--- config.mk ---
export PLATFORM = ihp-sg13g2
export DESIGN_NAME = stopwatch_mux
export DESIGN_NICKNAME = d
export VERILOG_FILES = /design/src/rtl/stopwatch_mux.sv
export SDC_FILE = /design/constraint.sdc
export NUM_CORES = 1
export LEC_CHECK = 0
export ABC_AREA = 1
export BUFFER_PORTS_ARGS = -buffer_cell sg13g2_buf_2
export CAP_MARGIN = 0
export CORE_MARGIN = 18
export CORE_UTILIZATION = 54
export DETAILED_ROUTE_END_ITERATION = 12
export GPL_TIMING_DRIVEN = 0
export PLACE_DENSITY = 0.72
export RECOVER_POWER = 25
export SETUP_SLACK_MARGIN = 0.05
export SYNTH_ARGS = -nofsm -noshare
export SYNTH_HDL_FRONTEND = slang
export SYNTH_SLANG_ARGS = --single-unit
--- constraint.sdc ---
create_clock -name clk -period 2.3 [get_ports clk]
set_clock_uncertainty 0.15 [all_clocks]
set_input_delay 0.115 -clock clk [delete_from_list [all_inputs] [get_ports clk]]
set_output_delay 0.115 -clock clk [all_outputs]
set_load 0.05 [all_outputs]
--- src/rtl/stopwatch_mux.sv ---
// MM:SS stopwatch with pause, adjust mode and a blinking
// field, driving a 4-digit multiplexed seven-segment display.
module stopwatch_mux #(
  parameter int CLK_HZ     = 100_000_000,
  parameter int TICK_HZ    = 1,
  parameter int ADJ_HZ     = 2,
  parameter int REFRESH_HZ = 500,
  parameter int BLINK_HZ   = 4
) (
  input  logic        clk,
  input  logic        rst_n,
  input  logic        pause_p,
  input  logic        clr,
  input  logic        adj,
  input  logic        sel,
  output logic [7:0]  seg,
  output logic [3:0]  an,
  output logic [15:0] value
);

  localparam int D_CNT = CLK_HZ / TICK_HZ;
  localparam int D_ADJ = CLK_HZ / ADJ_HZ;
  localparam int D_REF = CLK_HZ / (4 * REFRESH_HZ);
  localparam int D_BLK = CLK_HZ / (2 * BLINK_HZ);
  localparam int W_CNT = $clog2(D_CNT);
  localparam int W_ADJ = $clog2(D_ADJ);
  localparam int W_REF = $clog2(D_REF);
  localparam int W_BLK = $clog2(D_BLK);

  localparam logic [0:0] ST_RUN    = 1'b0;
  localparam logic [0:0] ST_PAUSED = 1'b1;

  logic [0:0]       r_state;
  logic [W_CNT-1:0] r_cnt_div;
  logic [W_ADJ-1:0] r_adj_div;
  logic [W_REF-1:0] r_ref_div;
  logic [W_BLK-1:0] r_blk_div;
  logic [1:0]       r_idx;
  logic             r_blink;
  logic [15:0]      r_value;
  logic [7:0]       r_seg;
  logic [3:0]       r_an;

  logic       w_run;
  logic       w_tick;
  logic       w_atick;
  logic       w_rtick;
  logic       w_btick;
  logic [7:0] w_sec_nx;
  logic       w_sec_wrap;
  logic [7:0] w_min_nx;
  logic [3:0] w_digit;
  logic       w_hide;

  assign w_run   = (r_state == ST_RUN);
  assign w_tick  = w_run & ~adj
                 & (r_cnt_div == W_CNT'(D_CNT - 1));
  assign w_atick = adj & (r_adj_div == W_ADJ'(D_ADJ - 1));
  assign w_rtick = (r_ref_div == W_REF'(D_REF - 1));
  assign w_btick = (r_blk_div == W_BLK'(D_BLK - 1));

  // Per-digit BCD successors; S1 rolls at 5, M1 at 9
  always_comb begin
    w_sec_nx   = r_value[7:0];
    w_sec_wrap = 1'b0;
    if (r_value[3:0] == 4'd9) begin
      w_sec_nx[3:0] = 4'd0;
      if (r_value[7:4] >= 4'd5) begin
        w_sec_nx[7:4] = 4'd0;
        w_sec_wrap    = 1'b1;
      end else begin
        w_sec_nx[7:4] = r_value[7:4] + 4'd1;
      end
    end else begin
      w_sec_nx[3:0] = r_value[3:0] + 4'd1;
    end
  end

  always_comb begin
    w_min_nx = r_value[15:8];
    if (r_value[11:8] == 4'd9) begin
      w_min_nx[3:0] = 4'd0;
      if (r_value[15:12] >= 4'd9)
        w_min_nx[7:4] = 4'd0;
      else
        w_min_nx[7:4] = r_value[15:12] + 4'd1;
    end else begin
      w_min_nx[3:0] = r_value[11:8] + 4'd1;
    end
  end

  always_ff @(posedge clk or negedge rst_n) begin
    if (!rst_n) begin
      r_state <= ST_RUN;
    end else if (pause_p) begin
      r_state <= w_run ? ST_PAUSED : ST_RUN;
    end
  end

  always_ff @(posedge clk or negedge rst_n) begin
    if (!rst_n) begin
      r_cnt_div <= '0;
      r_adj_div <= '0;
      r_value   <= '0;
    end else if (clr) begin
      r_cnt_div <= '0;
      r_adj_div <= '0;
      r_value   <= '0;
    end else begin
      if (w_run && !adj)
        r_cnt_div <= w_tick ? '0 : r_cnt_div + 1'b1;
      if (!adj)
        r_adj_div <= '0;
      else
        r_adj_div <= w_atick ? '0 : r_adj_div + 1'b1;
      if (w_atick) begin
        if (sel)
          r_value <= {r_value[15:8], w_sec_nx};
        else
          r_value <= {w_min_nx, r_value[7:0]};
      end else if (w_tick) begin
        if (w_sec_wrap)
          r_value <= {w_min_nx, 8'h00};
        else
          r_value <= {r_value[15:8], w_sec_nx};
      end
    end
  end

  always_ff @(posedge clk or negedge rst_n) begin
    if (!rst_n) begin
      r_ref_div <= '0;
      r_idx     <= 2'd0;
    end else if (w_rtick) begin
      r_ref_div <= '0;
      r_idx     <= r_idx + 2'd1;
    end else begin
      r_ref_div <= r_ref_div + 1'b1;
    end
  end

  // Blink phase restarts "on" each time adjust mode is entered
  always_ff @(posedge clk or negedge rst_n) begin
    if (!rst_n) begin
      r_blk_div <= '0;
      r_blink   <= 1'b1;
    end else if (!adj) begin
      r_blk_div <= '0;
      r_blink   <= 1'b1;
    end else if (w_btick) begin
      r_blk_div <= '0;
      r_blink   <= ~r_blink;
    end else begin
      r_blk_div <= r_blk_div + 1'b1;
    end
  end

  function automatic logic [6:0] f_dec(input logic [3:0] d);
    case (d)
      4'd0:    f_dec = 7'b1000000;
      4'd1:    f_dec = 7'b1111001;
      4'd2:    f_dec = 7'b0100100;
      4'd3:    f_dec = 7'b0110000;
      4'd4:    f_dec = 7'b0011001;
      4'd5:    f_dec = 7'b0010010;
      4'd6:    f_dec = 7'b0000010;
      4'd7:    f_dec = 7'b1111000;
      4'd8:    f_dec = 7'b0000000;
      4'd9:    f_dec = 7'b0010000;
      default: f_dec = 7'b1111111;
    endcase
  endfunction

  always_comb begin
    w_digit = r_value[3:0];
    unique case (1'b1)
      r_idx == 2'd0: w_digit = r_value[3:0];
      r_idx == 2'd1: w_digit = r_value[7:4];
      r_idx == 2'd2: w_digit = r_value[11:8];
      r_idx == 2'd3: w_digit = r_value[15:12];
    endcase
  end

  assign w_hide = adj & ~r_blink
                & (sel ? ~r_idx[1] : r_idx[1]);

  always_ff @(posedge clk or negedge rst_n) begin
    if (!rst_n) begin
      r_seg <= 8'b11000000;
      r_an  <= 4'b1110;
    end else begin
      r_seg <= {(r_idx != 2'd2), f_dec(w_digit)};
      r_an  <= w_hide ? 4'b1111 : ~(4'b0001 << r_idx);
    end
  end

  assign seg   = r_seg;
  assign an    = r_an;
  assign value = r_value;

endmodule

==> impl_results.md, run 1 <==
- Core Region: 0.01980 mm^2
- Critical path capture point type: register
- Num tapcells: 0
- Fraction of layout cells with a size suffix above 1: 13.77%
- DP Area: 0.01140 mm^2
- Synthesis warning total: 1
- Maximum clock rate: 463.0 MHz
- Commonest non-fill, non-tap cells in the layout: nor2_1 (127), dfrbpq_1 (123), inv_1 (115), nor3_1 (84), nand2_1 (71)
- Initial DRC Count: 226
- Worst slack, placed: 0.01212 ns
- Critical path data required time: 2.38 ns
- CTS H-tree lvls: 5
- Total power draw: 0.006249 W
- Die height: 178.1 um
- Simple-Gate Fraction of Synth Area: 30.02%
- Antenna cells: 0
- CP Class: register to register
- Fin crit period: 2.160 ns
- Initial antenna violation count: 0
- Drt total wl: 19560 um
- Remaining Overflow, GRT: 0
- Measured slew at the worst slew-check pin: 0.2843 ns
- Row cnt: 37
- Sequential fraction of the synthesis area: 56.17%
- Final hold violations: 0
- Slowest CP cell: dfrbpq_2
- Io pins: 34
- Area Overhead vs Synth: 22.20%
- Clock latency on the worst-skew pair: 0.36 ns
- CTS tree: done
- Max-cap viol count: 0
- Count of antenna-violating nets left after detailed routing: 0
- Mapped Cells: 714
- Final Non-Filler Cells: 864
- Vias in the first global route: 5126
- Drt pass-1 iters: 4
- Filler instances: 917
- Combinational family with the most area after synthesis: simple AND/OR/NAND/NOR gates
- Starting Density: 55.05%
- Hpwl dp: 13510 um
- Status: complete, but fails checks
- Post-route DRC: 0
- Top cells by area, synth: dfrbpq_1 (56%), nor2_1 (8.7%), nor3_1 (7.2%), inv_1 (5.6%), nand2_1 (5.1%)
- CP most frequent cell: nor3_2
- CTS Sinks: 125
- Clock transition at the registers of the reported paths: 0.02 ns
- Peak VDD IR: 11390 uV
- Multiplexer share of the synthesized area: 0%
- Vias per cell: 6.146
- Worst Setup Start Kind: register
- Post-route setup slack: 0.1402 ns
- HP Class: register to register
- Die Wd: 178.1 um
- First-pass GRT wire length: 31400 um
- Yosys top cell area share: 56.17%
- Failing checks: max-fanout violations
- Synth cell types: 28
- Pleak: 496.2 nW
- Xor/xnor share of the synthesized area: 1.864%
- Max-slew headroom: 88.66%
- Compound-gate portion of the synthesized area: 5.739%
- Final net count: 869
- DR WL/cell: 22.64 um
- Pwr dens: 469.1 mW/mm^2
- Design area: 0.01332 mm^2
- Worst Path Arrival: 2.24 ns
- # placed instances: 775
- Syn Area/Cell: 15.27 um^2
- Max stage delay on crit path: 0.20 ns
- Syn Nets: 720
- CTS buffer count: 49
- Pin count of the biggest net entering global routing: 17
- Vias: 5310
- Pins over their fanout limit: 1
- Critical path, cell by cell: nand2_2, nor3_2, nand4_1, buf_1, nor3_2, nand4_1, buf_4, nor3_2, nand3_1, nor3_2, buf_8, nand3_1, nand2_1, nand2_1, nor2b_1
- Gpl congestion: 0.4470
- CTS root buffer: buf_8
- Die area: 0.03172 mm^2
- Setup TNS: 0 ns
- CP max FO: 7
- RSZ-0062 raised after global routing: yes
- # setup viols final: 0
- FF+latch count, synth: 125
- Slew Limit Fails: 0
- Cell Area, Synth: 0.01090 mm^2
- Buffer levels on the longest clock path: 3
- Leading cell type in the layout, fill and taps excluded: nor2_1
- GRT Util Overall: 8.424%
- Area leader, netlist: dfrbpq_1
- PortBufs: 32
- Final period util: 93.91%
[through the flow]
| step | hold slack, ns | utilization, % |
|---|---|---|
| final | 0.1135 | 67.27 |
| after global routing | 0.1224 | 67.27 |
| after CTS | 0.1038 | 65.63 |
| after detailed placement | 0.1063 | 57.58 |
| after global placement | 0.1058 | 56.52 |
| after floorplan | 0.03819 | - |
[power by group]
| part | switching [W] | internal (W) |
|---|---|---|
| clock | 0.000828 | 0.00206 |
| combinational | 0.000224 | 0.0000838 |
| sequential | 0.0000241 | 0.00303 |
[cells by family after synthesis]
| family | count (synthesis) |
|---|---|
| xor+xnor | 14 |
| simple gates | 388 |
| compound gates | 66 |
| flops | 125 |
| buf+inv | 121 |
[cell usage after synthesis (all sizes together)]
cell type,n
and3,1
nor2,130
and2,13
a21o,1
nand4,10
or2,2
xor2,7
nor3,97
nand3,25
nor4,9
o21ai,23
dfrbpq,125
a21oi,34
nand3b,1
a221oi,1
a22oi,7
buf,8
nor2b,17
nand2,79
nand2b,4
xnor2,7
inv,113
[worst max-delay path, delay by kind of cell, from the launching register on]
family,cells,cell delay [ns]
flops,1,0.20
simple gates,12,1.34
buf+inv,3,0.33
[final timing paths]
kind / startpoint / endpoint / slack, ns / cells past startpoint
worst max-delay path: r_adj_div[0]$_DFF_PN0_ / r_adj_div[25]$_DFF_PN0_ / 0.14 / 15
worst min-delay path: r_ref_div[0]$_DFF_PN0_ / r_ref_div[0]$_DFF_PN0_ / 0.11 / 1
worst max register to register: r_adj_div[0]$_DFF_PN0_ / r_adj_div[25]$_DFF_PN0_ / 0.14 / 15
worst min register to register: r_ref_div[0]$_DFF_PN0_ / r_ref_div[0]$_DFF_PN0_ / 0.11 / 1
max in group asynchronous: rst_n / r_blk_div[13]$_DFF_PN0_ / 1.28 / 5
min in group asynchronous: rst_n / r_cnt_div[6]$_DFFE_PN0P_ / 0.13 / 3
[routing by layer]
| layer | up-vias | global-route usage (%) | wire length [um] |
|---|---|---|---|
| Metal5 | - | 0 | 0 |
| Metal4 | 0 | 0.1145 | 678 |
| Metal3 | 127 | 12.36 | 7762 |
| Metal2 | 2467 | 22.36 | 11120 |
| Metal1 | 2716 | - | - |
[state kept, by name, summed over array words and instances, names as in the netlist]
register / flops
an: 4
r_adj_div: 26
r_blink: 1
r_blk_div: 24
r_cnt_div: 27
r_idx: 2
r_ref_div: 16
r_state: 1
seg: 8
value: 16
[layout make-up]
cell class | count | area (um^2) | area share, %
multi-input cells | 468 | 4168 | 31.28
repair buffers | 98 | 831.0 | 6.237
flip-flops and latches | 125 | 6127 | 45.99
clock inverters | 3 | 16.33 | 0.1226
clock buffers | 49 | 1504 | 11.29
plain buffers | 8 | 59.88 | 0.4494
inverters | 113 | 616.9 | 4.630
[repair_timing]
action	4_1_cts	5_1_grt
setup buffers	1	32
resized for setup	0	17
hold buffers	4	0
pin swaps	1	22
endpoints found under the setup margin	3	28
hold endpoints to repair	10	0
Power figures use the tool's default switching activity.
==> run 2, diff against run 1 <==
- SETUP_SLACK_MARGIN: 0.05 -> 0.5
==> impl_results.md, run 2 (same netlist as run 1, synthesis figures left out) <==
- Clock latency on the worst-skew pair: 0.36 ns
- Post-route DRC: 0
- GRT Util Overall: 9.293%
- Core Region: 0.01980 mm^2
- Initial DRC Count: 539
- Reg with most FFs: r_cnt_div
- Leading cell type in the layout, fill and taps excluded: buf_1
- Routed length on Metal4: 1857 um
- Switch Pwr: 0.001104 W
- Combinational power share: 5.5%
- DP Area: 0.01144 mm^2
- Setup TNS: 0 ns
- Initial antenna violation count: 0
- Slew Limit Fails: 0
- Final hold violations: 0
- Fin crit period: 2.097 ns
- Max-cap viol count: 0
- Critical path capture point type: register
- Worst hold margin: 0.08534 ns
- DR WL Metal3: 8935 um
- # placed instances: 775
- CTS Sinks: 125
- # setup viols final: 0
- Fraction of layout cells with a size suffix above 1: 25.30%
- Critical path, cell by cell: inv_1, nor2_2, nand2_2, nor2b_2, nand2_2, buf_1, buf_1, buf_1, buf_1, buf_1, buf_1, buf_1, buf_1, buf_1, buf_1, buf_1, buf_1, buf_1, buf_1, buf_2, nor2_2, o21ai_1, a21oi_1
- Final Non-Filler Cells: 992
- Clock transition at the registers of the reported paths: 0.02 ns
- Area Overhead vs Synth: 36.18%
- Buffer levels on the longest clock path: 3
- Max stage delay on crit path: 0.19 ns
- Starting Density: 55.05%
- Drt pass-1 iters: 5
- CP max FO: 2
- Crit path buf inv count: 16
- Remaining Overflow, GRT: 0
- Final period util: 91.17%
- Count of antenna-violating nets left after detailed routing: 0
- Critical path's top delay family: buffers and inverters
- Worst Setup Start Kind: register
- Design area: 0.01485 mm^2
- CTS tree: done
- Internal Power: 0.005200 W
- RSZ-0062 raised after global routing: yes
- Final net count: 996
- CP Class: register to register
- Die Wd: 178.1 um
- Clk pwr share: 46.0%
- Die height: 178.1 um
- CTS H-tree lvls: 5
- Commonest non-fill, non-tap cells in the layout: buf_1 (162), dfrbpq_1 (118), nor2_1 (105), inv_1 (102)
- Seq pwr share: 48.5%
- Status: complete, but fails checks
- Pleak: 437.5 nW
- Maximum clock rate: 476.9 MHz
- Max-slew headroom: 84.00%
- First-pass GRT wire length: 34560 um
- Num tapcells: 0
- Critical path data required time: 2.38 ns
- Sw Ratio: 17.52%
- Pin count of the biggest net entering global routing: 17
- Pwr dens: 424.7 mW/mm^2
- Worst Path Arrival: 2.18 ns
- CTS root buffer: buf_8
- CTS buffer count: 49
- Vias per cell: 6.162
- Die area: 0.03172 mm^2
- Hpwl dp: 13580 um
- Biggest regs: r_cnt_div: 27 flops, r_adj_div: 26 flops, r_blk_div: 24 flops
- PortBufs: 32
- Largest register FFs: 27
- Pins over their fanout limit: 1
- Antenna cells: 0
- HP Class: input port to asynchronous set/reset pin
- Measured slew at the worst slew-check pin: 0.4011 ns
- DR WL/cell: 24.22 um
- Vias: 6113
- Row cnt: 37
- Drt total wl: 24030 um
- Failing checks: max-fanout violations
- CP most frequent cell: buf_1
- Io pins: 34
- Peak VDD IR: 5192 uV
- Vias in the first global route: 5541
- Slowest CP cell: dfrbpq_1
- DRT Metal2 WL: 13190 um
- Gpl congestion: 0.4532
==> run 2: cell count changes in the layout (fill, tap and decap cells not counted), sizes merged <==
| cell | previous run | this run |
|---|---|---|
| buf | 151 | 279 |
==> run 2: stage by stage <==
stage | total power (W) | utilization [%] | worst slack (ns)
floorplan | 0.003254 | - | 0.4345
global placement | 0.003364 | 56.71 | 0.1622
detailed placement | 0.003380 | 57.77 | 0.004422
CTS | 0.006283 | 70.42 | 0.3572
global route | 0.006469 | 74.97 | 0.1327
finish | 0.006305 | 74.97 | 0.2031
==> run 2: final cells by class <==
cell class | count | area, um^2
Sequential cell | 125 | 6136
Fill cell | 757 | 4957
Multi-Input combinational cell | 468 | 4572
Timing Repair Buffer | 225 | 1887
Clock buffer | 50 | 1511
Inverter | 113 | 662.3
Buffer | 8 | 61.69
Clock inverter | 3 | 16.33
==> run 2: worst paths after layout <==
check | from | to | slack [ns] | depth (start not counted)
worst max register to register | r_cnt_div[2]$_DFFE_PN0P_ | r_cnt_div[6]$_DFFE_PN0P_ | 0.20 | 23
min in group clk | pause_p | r_state$_DFFE_PN0P_ | 0.10 | 3
worst min-delay path | rst_n | r_state$_DFFE_PN0P_ | 0.09 | 2
max in group asynchronous | rst_n | r_blk_div[14]$_DFF_PN0_ | 1.33 | 4
worst min register to register | r_adj_div[0]$_DFF_PN0_ | r_adj_div[0]$_DFF_PN0_ | 0.12 | 1
worst max-delay path | r_cnt_div[2]$_DFFE_PN0P_ | r_cnt_div[6]$_DFFE_PN0P_ | 0.20 | 23
==> run 2: what timing repair did <==
action | CTS | global route
pin swaps | 35 | 49
hold buffers | 4 | 0
gates resized for setup | 39 | 112
setup buffers | 103 | 57
hold endpoints to repair | 14 | 0
endpoints found under the setup margin | 42 | 63
==> run 2: per-layer routing <==
| layer | share of wire, % | global-route usage (%) | up-vias |
|---|---|---|---|
| Metal5 | 0.19 | 0 | - |
| Metal4 | 7.7 | 0.3006 | 4 |
| Metal3 | 37 | 12.67 | 333 |
| Metal2 | 55 | 25.74 | 2802 |
| Metal1 | - | - | 2974 |
==> run 2: power groups by stage <==
stage          clock [W]  combinational [W]  sequential [W]
5_1_grt          0.00303           0.000374         0.00306
2_1_floorplan          0           0.000109         0.00315
3_5_place_dp           0           0.000305         0.00308
6_report         0.00290           0.000347         0.00306
3_3_place_gp           0           0.000282         0.00308
4_1_cts          0.00290           0.000323         0.00306
==> run 3, diff against run 2 <==
- CORE_UTILIZATION: 54 -> 30
- PLACE_DENSITY: 0.72 -> 0.43
- SLEW_MARGIN: unset -> 0
==> impl_results.md, run 3 (same netlist as run 1, synthesis figures left out) <==
- Critical path, cell by cell: nand2_2, nor2_2, nand2_2, nor2b_2, nand2_2, nor2b_2, nand3_1, buf_2, nor2_2, nand2_2, nor2_2, nand2_2, buf_1, buf_1, buf_2, buf_2, buf_1, buf_1, buf_1, buf_2, nand3_1, o21ai_1
- Remaining Overflow, GRT: 0
- Buffer levels on the longest clock path: 3
- Hpwl dp: 14420 um
- GRT Util Overall: 5.952%
- Initial antenna violation count: 0
- First-pass GRT wire length: 35880 um
- Die height: 226.6 um
- Fraction of layout cells with a size suffix above 1: 24.29%
- Final net count: 1021
- Area of the multi-input gates: 0.004612 mm^2
- Starting Density: 30.35%
- Pleak: 1388 nW
- Crit path buf inv count: 9
- CTS root buffer: buf_8
- Final hold violations: 0
- Combinational power share: 5.6%
- HP Class: input port to register
- Routed length on Metal4: 723 um
- Slew Limit Fails: 0
- Reg with most FFs: r_cnt_div
- Die Wd: 226.6 um
- Clock latency on the worst-skew pair: 0.37 ns
- Antenna cells: 0
- Reg area: 0.006131 mm^2
- Sw Ratio: 17.61%
- Count of antenna-violating nets left after detailed routing: 0
- Max stage delay on crit path: 0.19 ns
- Final period util: 88.56%
- DR WL Metal3: 9072 um
- Worst hold margin: 0.005665 ns
- RSZ-0062 raised after global routing: yes
- CTS Sinks: 125
- DRT Metal2 WL: 13550 um
- CP Class: register to register
- Maximum clock rate: 490.9 MHz
- Max-cap viol count: 0
- Failing checks: max-fanout violations
- Core Region: 0.03593 mm^2
- Largest register FFs: 27
- Biggest regs: r_cnt_div: 27 flops, r_adj_div: 26 flops, r_blk_div: 24 flops
- Vias: 5709
- Drt total wl: 23350 um
- Critical path's top delay family: simple AND/OR/NAND/NOR gates
- Setup TNS: 0 ns
- PortBufs: 32
- Commonest non-fill, non-tap cells in the layout: buf_1 (190), dfrbpq_1 (121), inv_1 (103), nor2_1 (103)
- CTS H-tree lvls: 5
- Measured slew at the worst slew-check pin: 0.3120 ns
- Max-slew headroom: 87.56%
- Critical path data required time: 2.39 ns
- Num tapcells: 0
- Status: complete, but fails checks
- CTS buffer count: 49
- Worst setup startpoint: r_cnt_div[1]$_DFFE_PN0P_
- Fin crit period: 2.037 ns
- Crit path to: r_cnt_div[15]$_DFFE_PN0P_
- Initial DRC Count: 243
- Critical path capture point type: register
- Vias per cell: 5.614
- CP Depth: 22
- Hold Startpoint: adj
- Post-route DRC: 0
- Worst Path Arrival: 2.13 ns
- Gpl congestion: 0.4455
- Vias in the first global route: 5697
- Peak VDD IR: 8103 uV
- Pwr dens: 420.1 mW/mm^2
- # setup viols final: 0
- Switch Pwr: 0.001113 W
- Pin count of the biggest net entering global routing: 17
- Die area: 0.05136 mm^2
- Row cnt: 50
- Slowest CP cell: dfrbpq_2
- DP Area: 0.01144 mm^2
- Area Overhead vs Synth: 37.96%
- FF-to-FF setup slack: 0.26 ns
- CTS tree: done
- Seq pwr share: 48.3%
- CP max FO: 4
- Clk pwr share: 46.1%
- Filler instances: 2232
- Design area: 0.01504 mm^2
- R2r worst-path depth: 22
- Worst Setup Start Kind: register
- Pins over their fanout limit: 1
- Io pins: 34
- DR WL/cell: 22.95 um
- Clock transition at the registers of the reported paths: 0.03 ns
- Worst R2R Start: r_cnt_div[1]$_DFFE_PN0P_
- R2r endpoint: r_cnt_div[15]$_DFFE_PN0P_
- Drt pass-1 iters: 4
- Leading cell type in the layout, fill and taps excluded: buf_1
- Internal Power: 0.005205 W
[run 3: changes by cell type in the layout (fill, tap and decap cells not counted), moves of 3 or more]
cell | previous run | this run
buf_1 | 162 | 190
inv_4 | 0 | 3
buf_2 | 60 | 56
nand2_2 | 27 | 30
nand2_1 | 52 | 49
nor3_1 | 60 | 56
dfrbpq_1 | 118 | 121
buf_8 | 39 | 36
dlygate4sd3_1 | 4 | 8
dfrbpq_2 | 7 | 4
inv_2 | 12 | 9
nor3_2 | 37 | 41
[run 3: worst min-delay path, stage by stage]
cell,delay (ns)
buf_2,0.11
nor2_2,0.05
buf_4,0.10
a21oi_1,0.08
nor3_1,0.03
[run 3: power groups by stage]
stage	clock, W	combinational, W	sequential [W]
2_1_floorplan	0	0.000109	0.00315
3_3_place_gp	0	0.000293	0.00308
3_5_place_dp	0	0.000310	0.00308
4_1_cts	0.00294	0.000344	0.00306
5_1_grt	0.00307	0.000384	0.00306
6_report	0.00291	0.000351	0.00305
[run 3: worst min-delay path by stage]
stage	to	slack, ns	cells past startpoint
after global routing	r_cnt_div[19]$_DFFE_PN0P_	0.02	5
after floorplan	r_state$_DFFE_PN0P_	0.04	1
after global placement	r_ref_div[0]$_DFF_PN0_	0.11	1
final	r_cnt_div[19]$_DFFE_PN0P_	0.006	5
after CTS	r_cnt_div[19]$_DFFE_PN0P_	0.006	5
after detailed placement	r_adj_div[0]$_DFF_PN0_	0.11	1
[run 3: layout make-up]
cell class | instances | area share (%)
Sequential cell | 125 | 40.76
Inverter | 113 | 4.391
Timing Repair Buffer | 250 | 13.62
Clock inverter | 3 | 0.1086
Buffer | 8 | 0.4101
Multi-Input combinational cell | 468 | 30.66
Clock buffer | 50 | 10.05
[run 3: timing repair]
item	in CTS	in global routing
pin swaps	37	50
gates resized for setup	37	118
endpoints found under the hold margin	14	0
setup endpoints to repair	42	66
hold buffers	8	0
setup buffers	140	41
[run 3: per-stage QoR]
step           power, W  worst slack, ns  cells  util [%]
2_1_floorplan  0.003254           0.4345    714         -
3_3_place_gp   0.003377          0.05950    746     31.26
3_5_place_dp   0.003386          0.02463    775     31.85
4_1_cts        0.006340           0.3788    976     39.71
5_1_grt        0.006512           0.1252   1017     41.87
6_report       0.006319           0.2631   1017     41.87
[run 3: per-layer routing]
metal   GRT usage [%]  vias to the layer above  share of wire (%)
Metal5              0                        -                  0
Metal4         0.1626                        0                3.1
Metal3          8.872                      128                 39
Metal2          15.53                     2551                 58
Metal1              -                     3030                  -
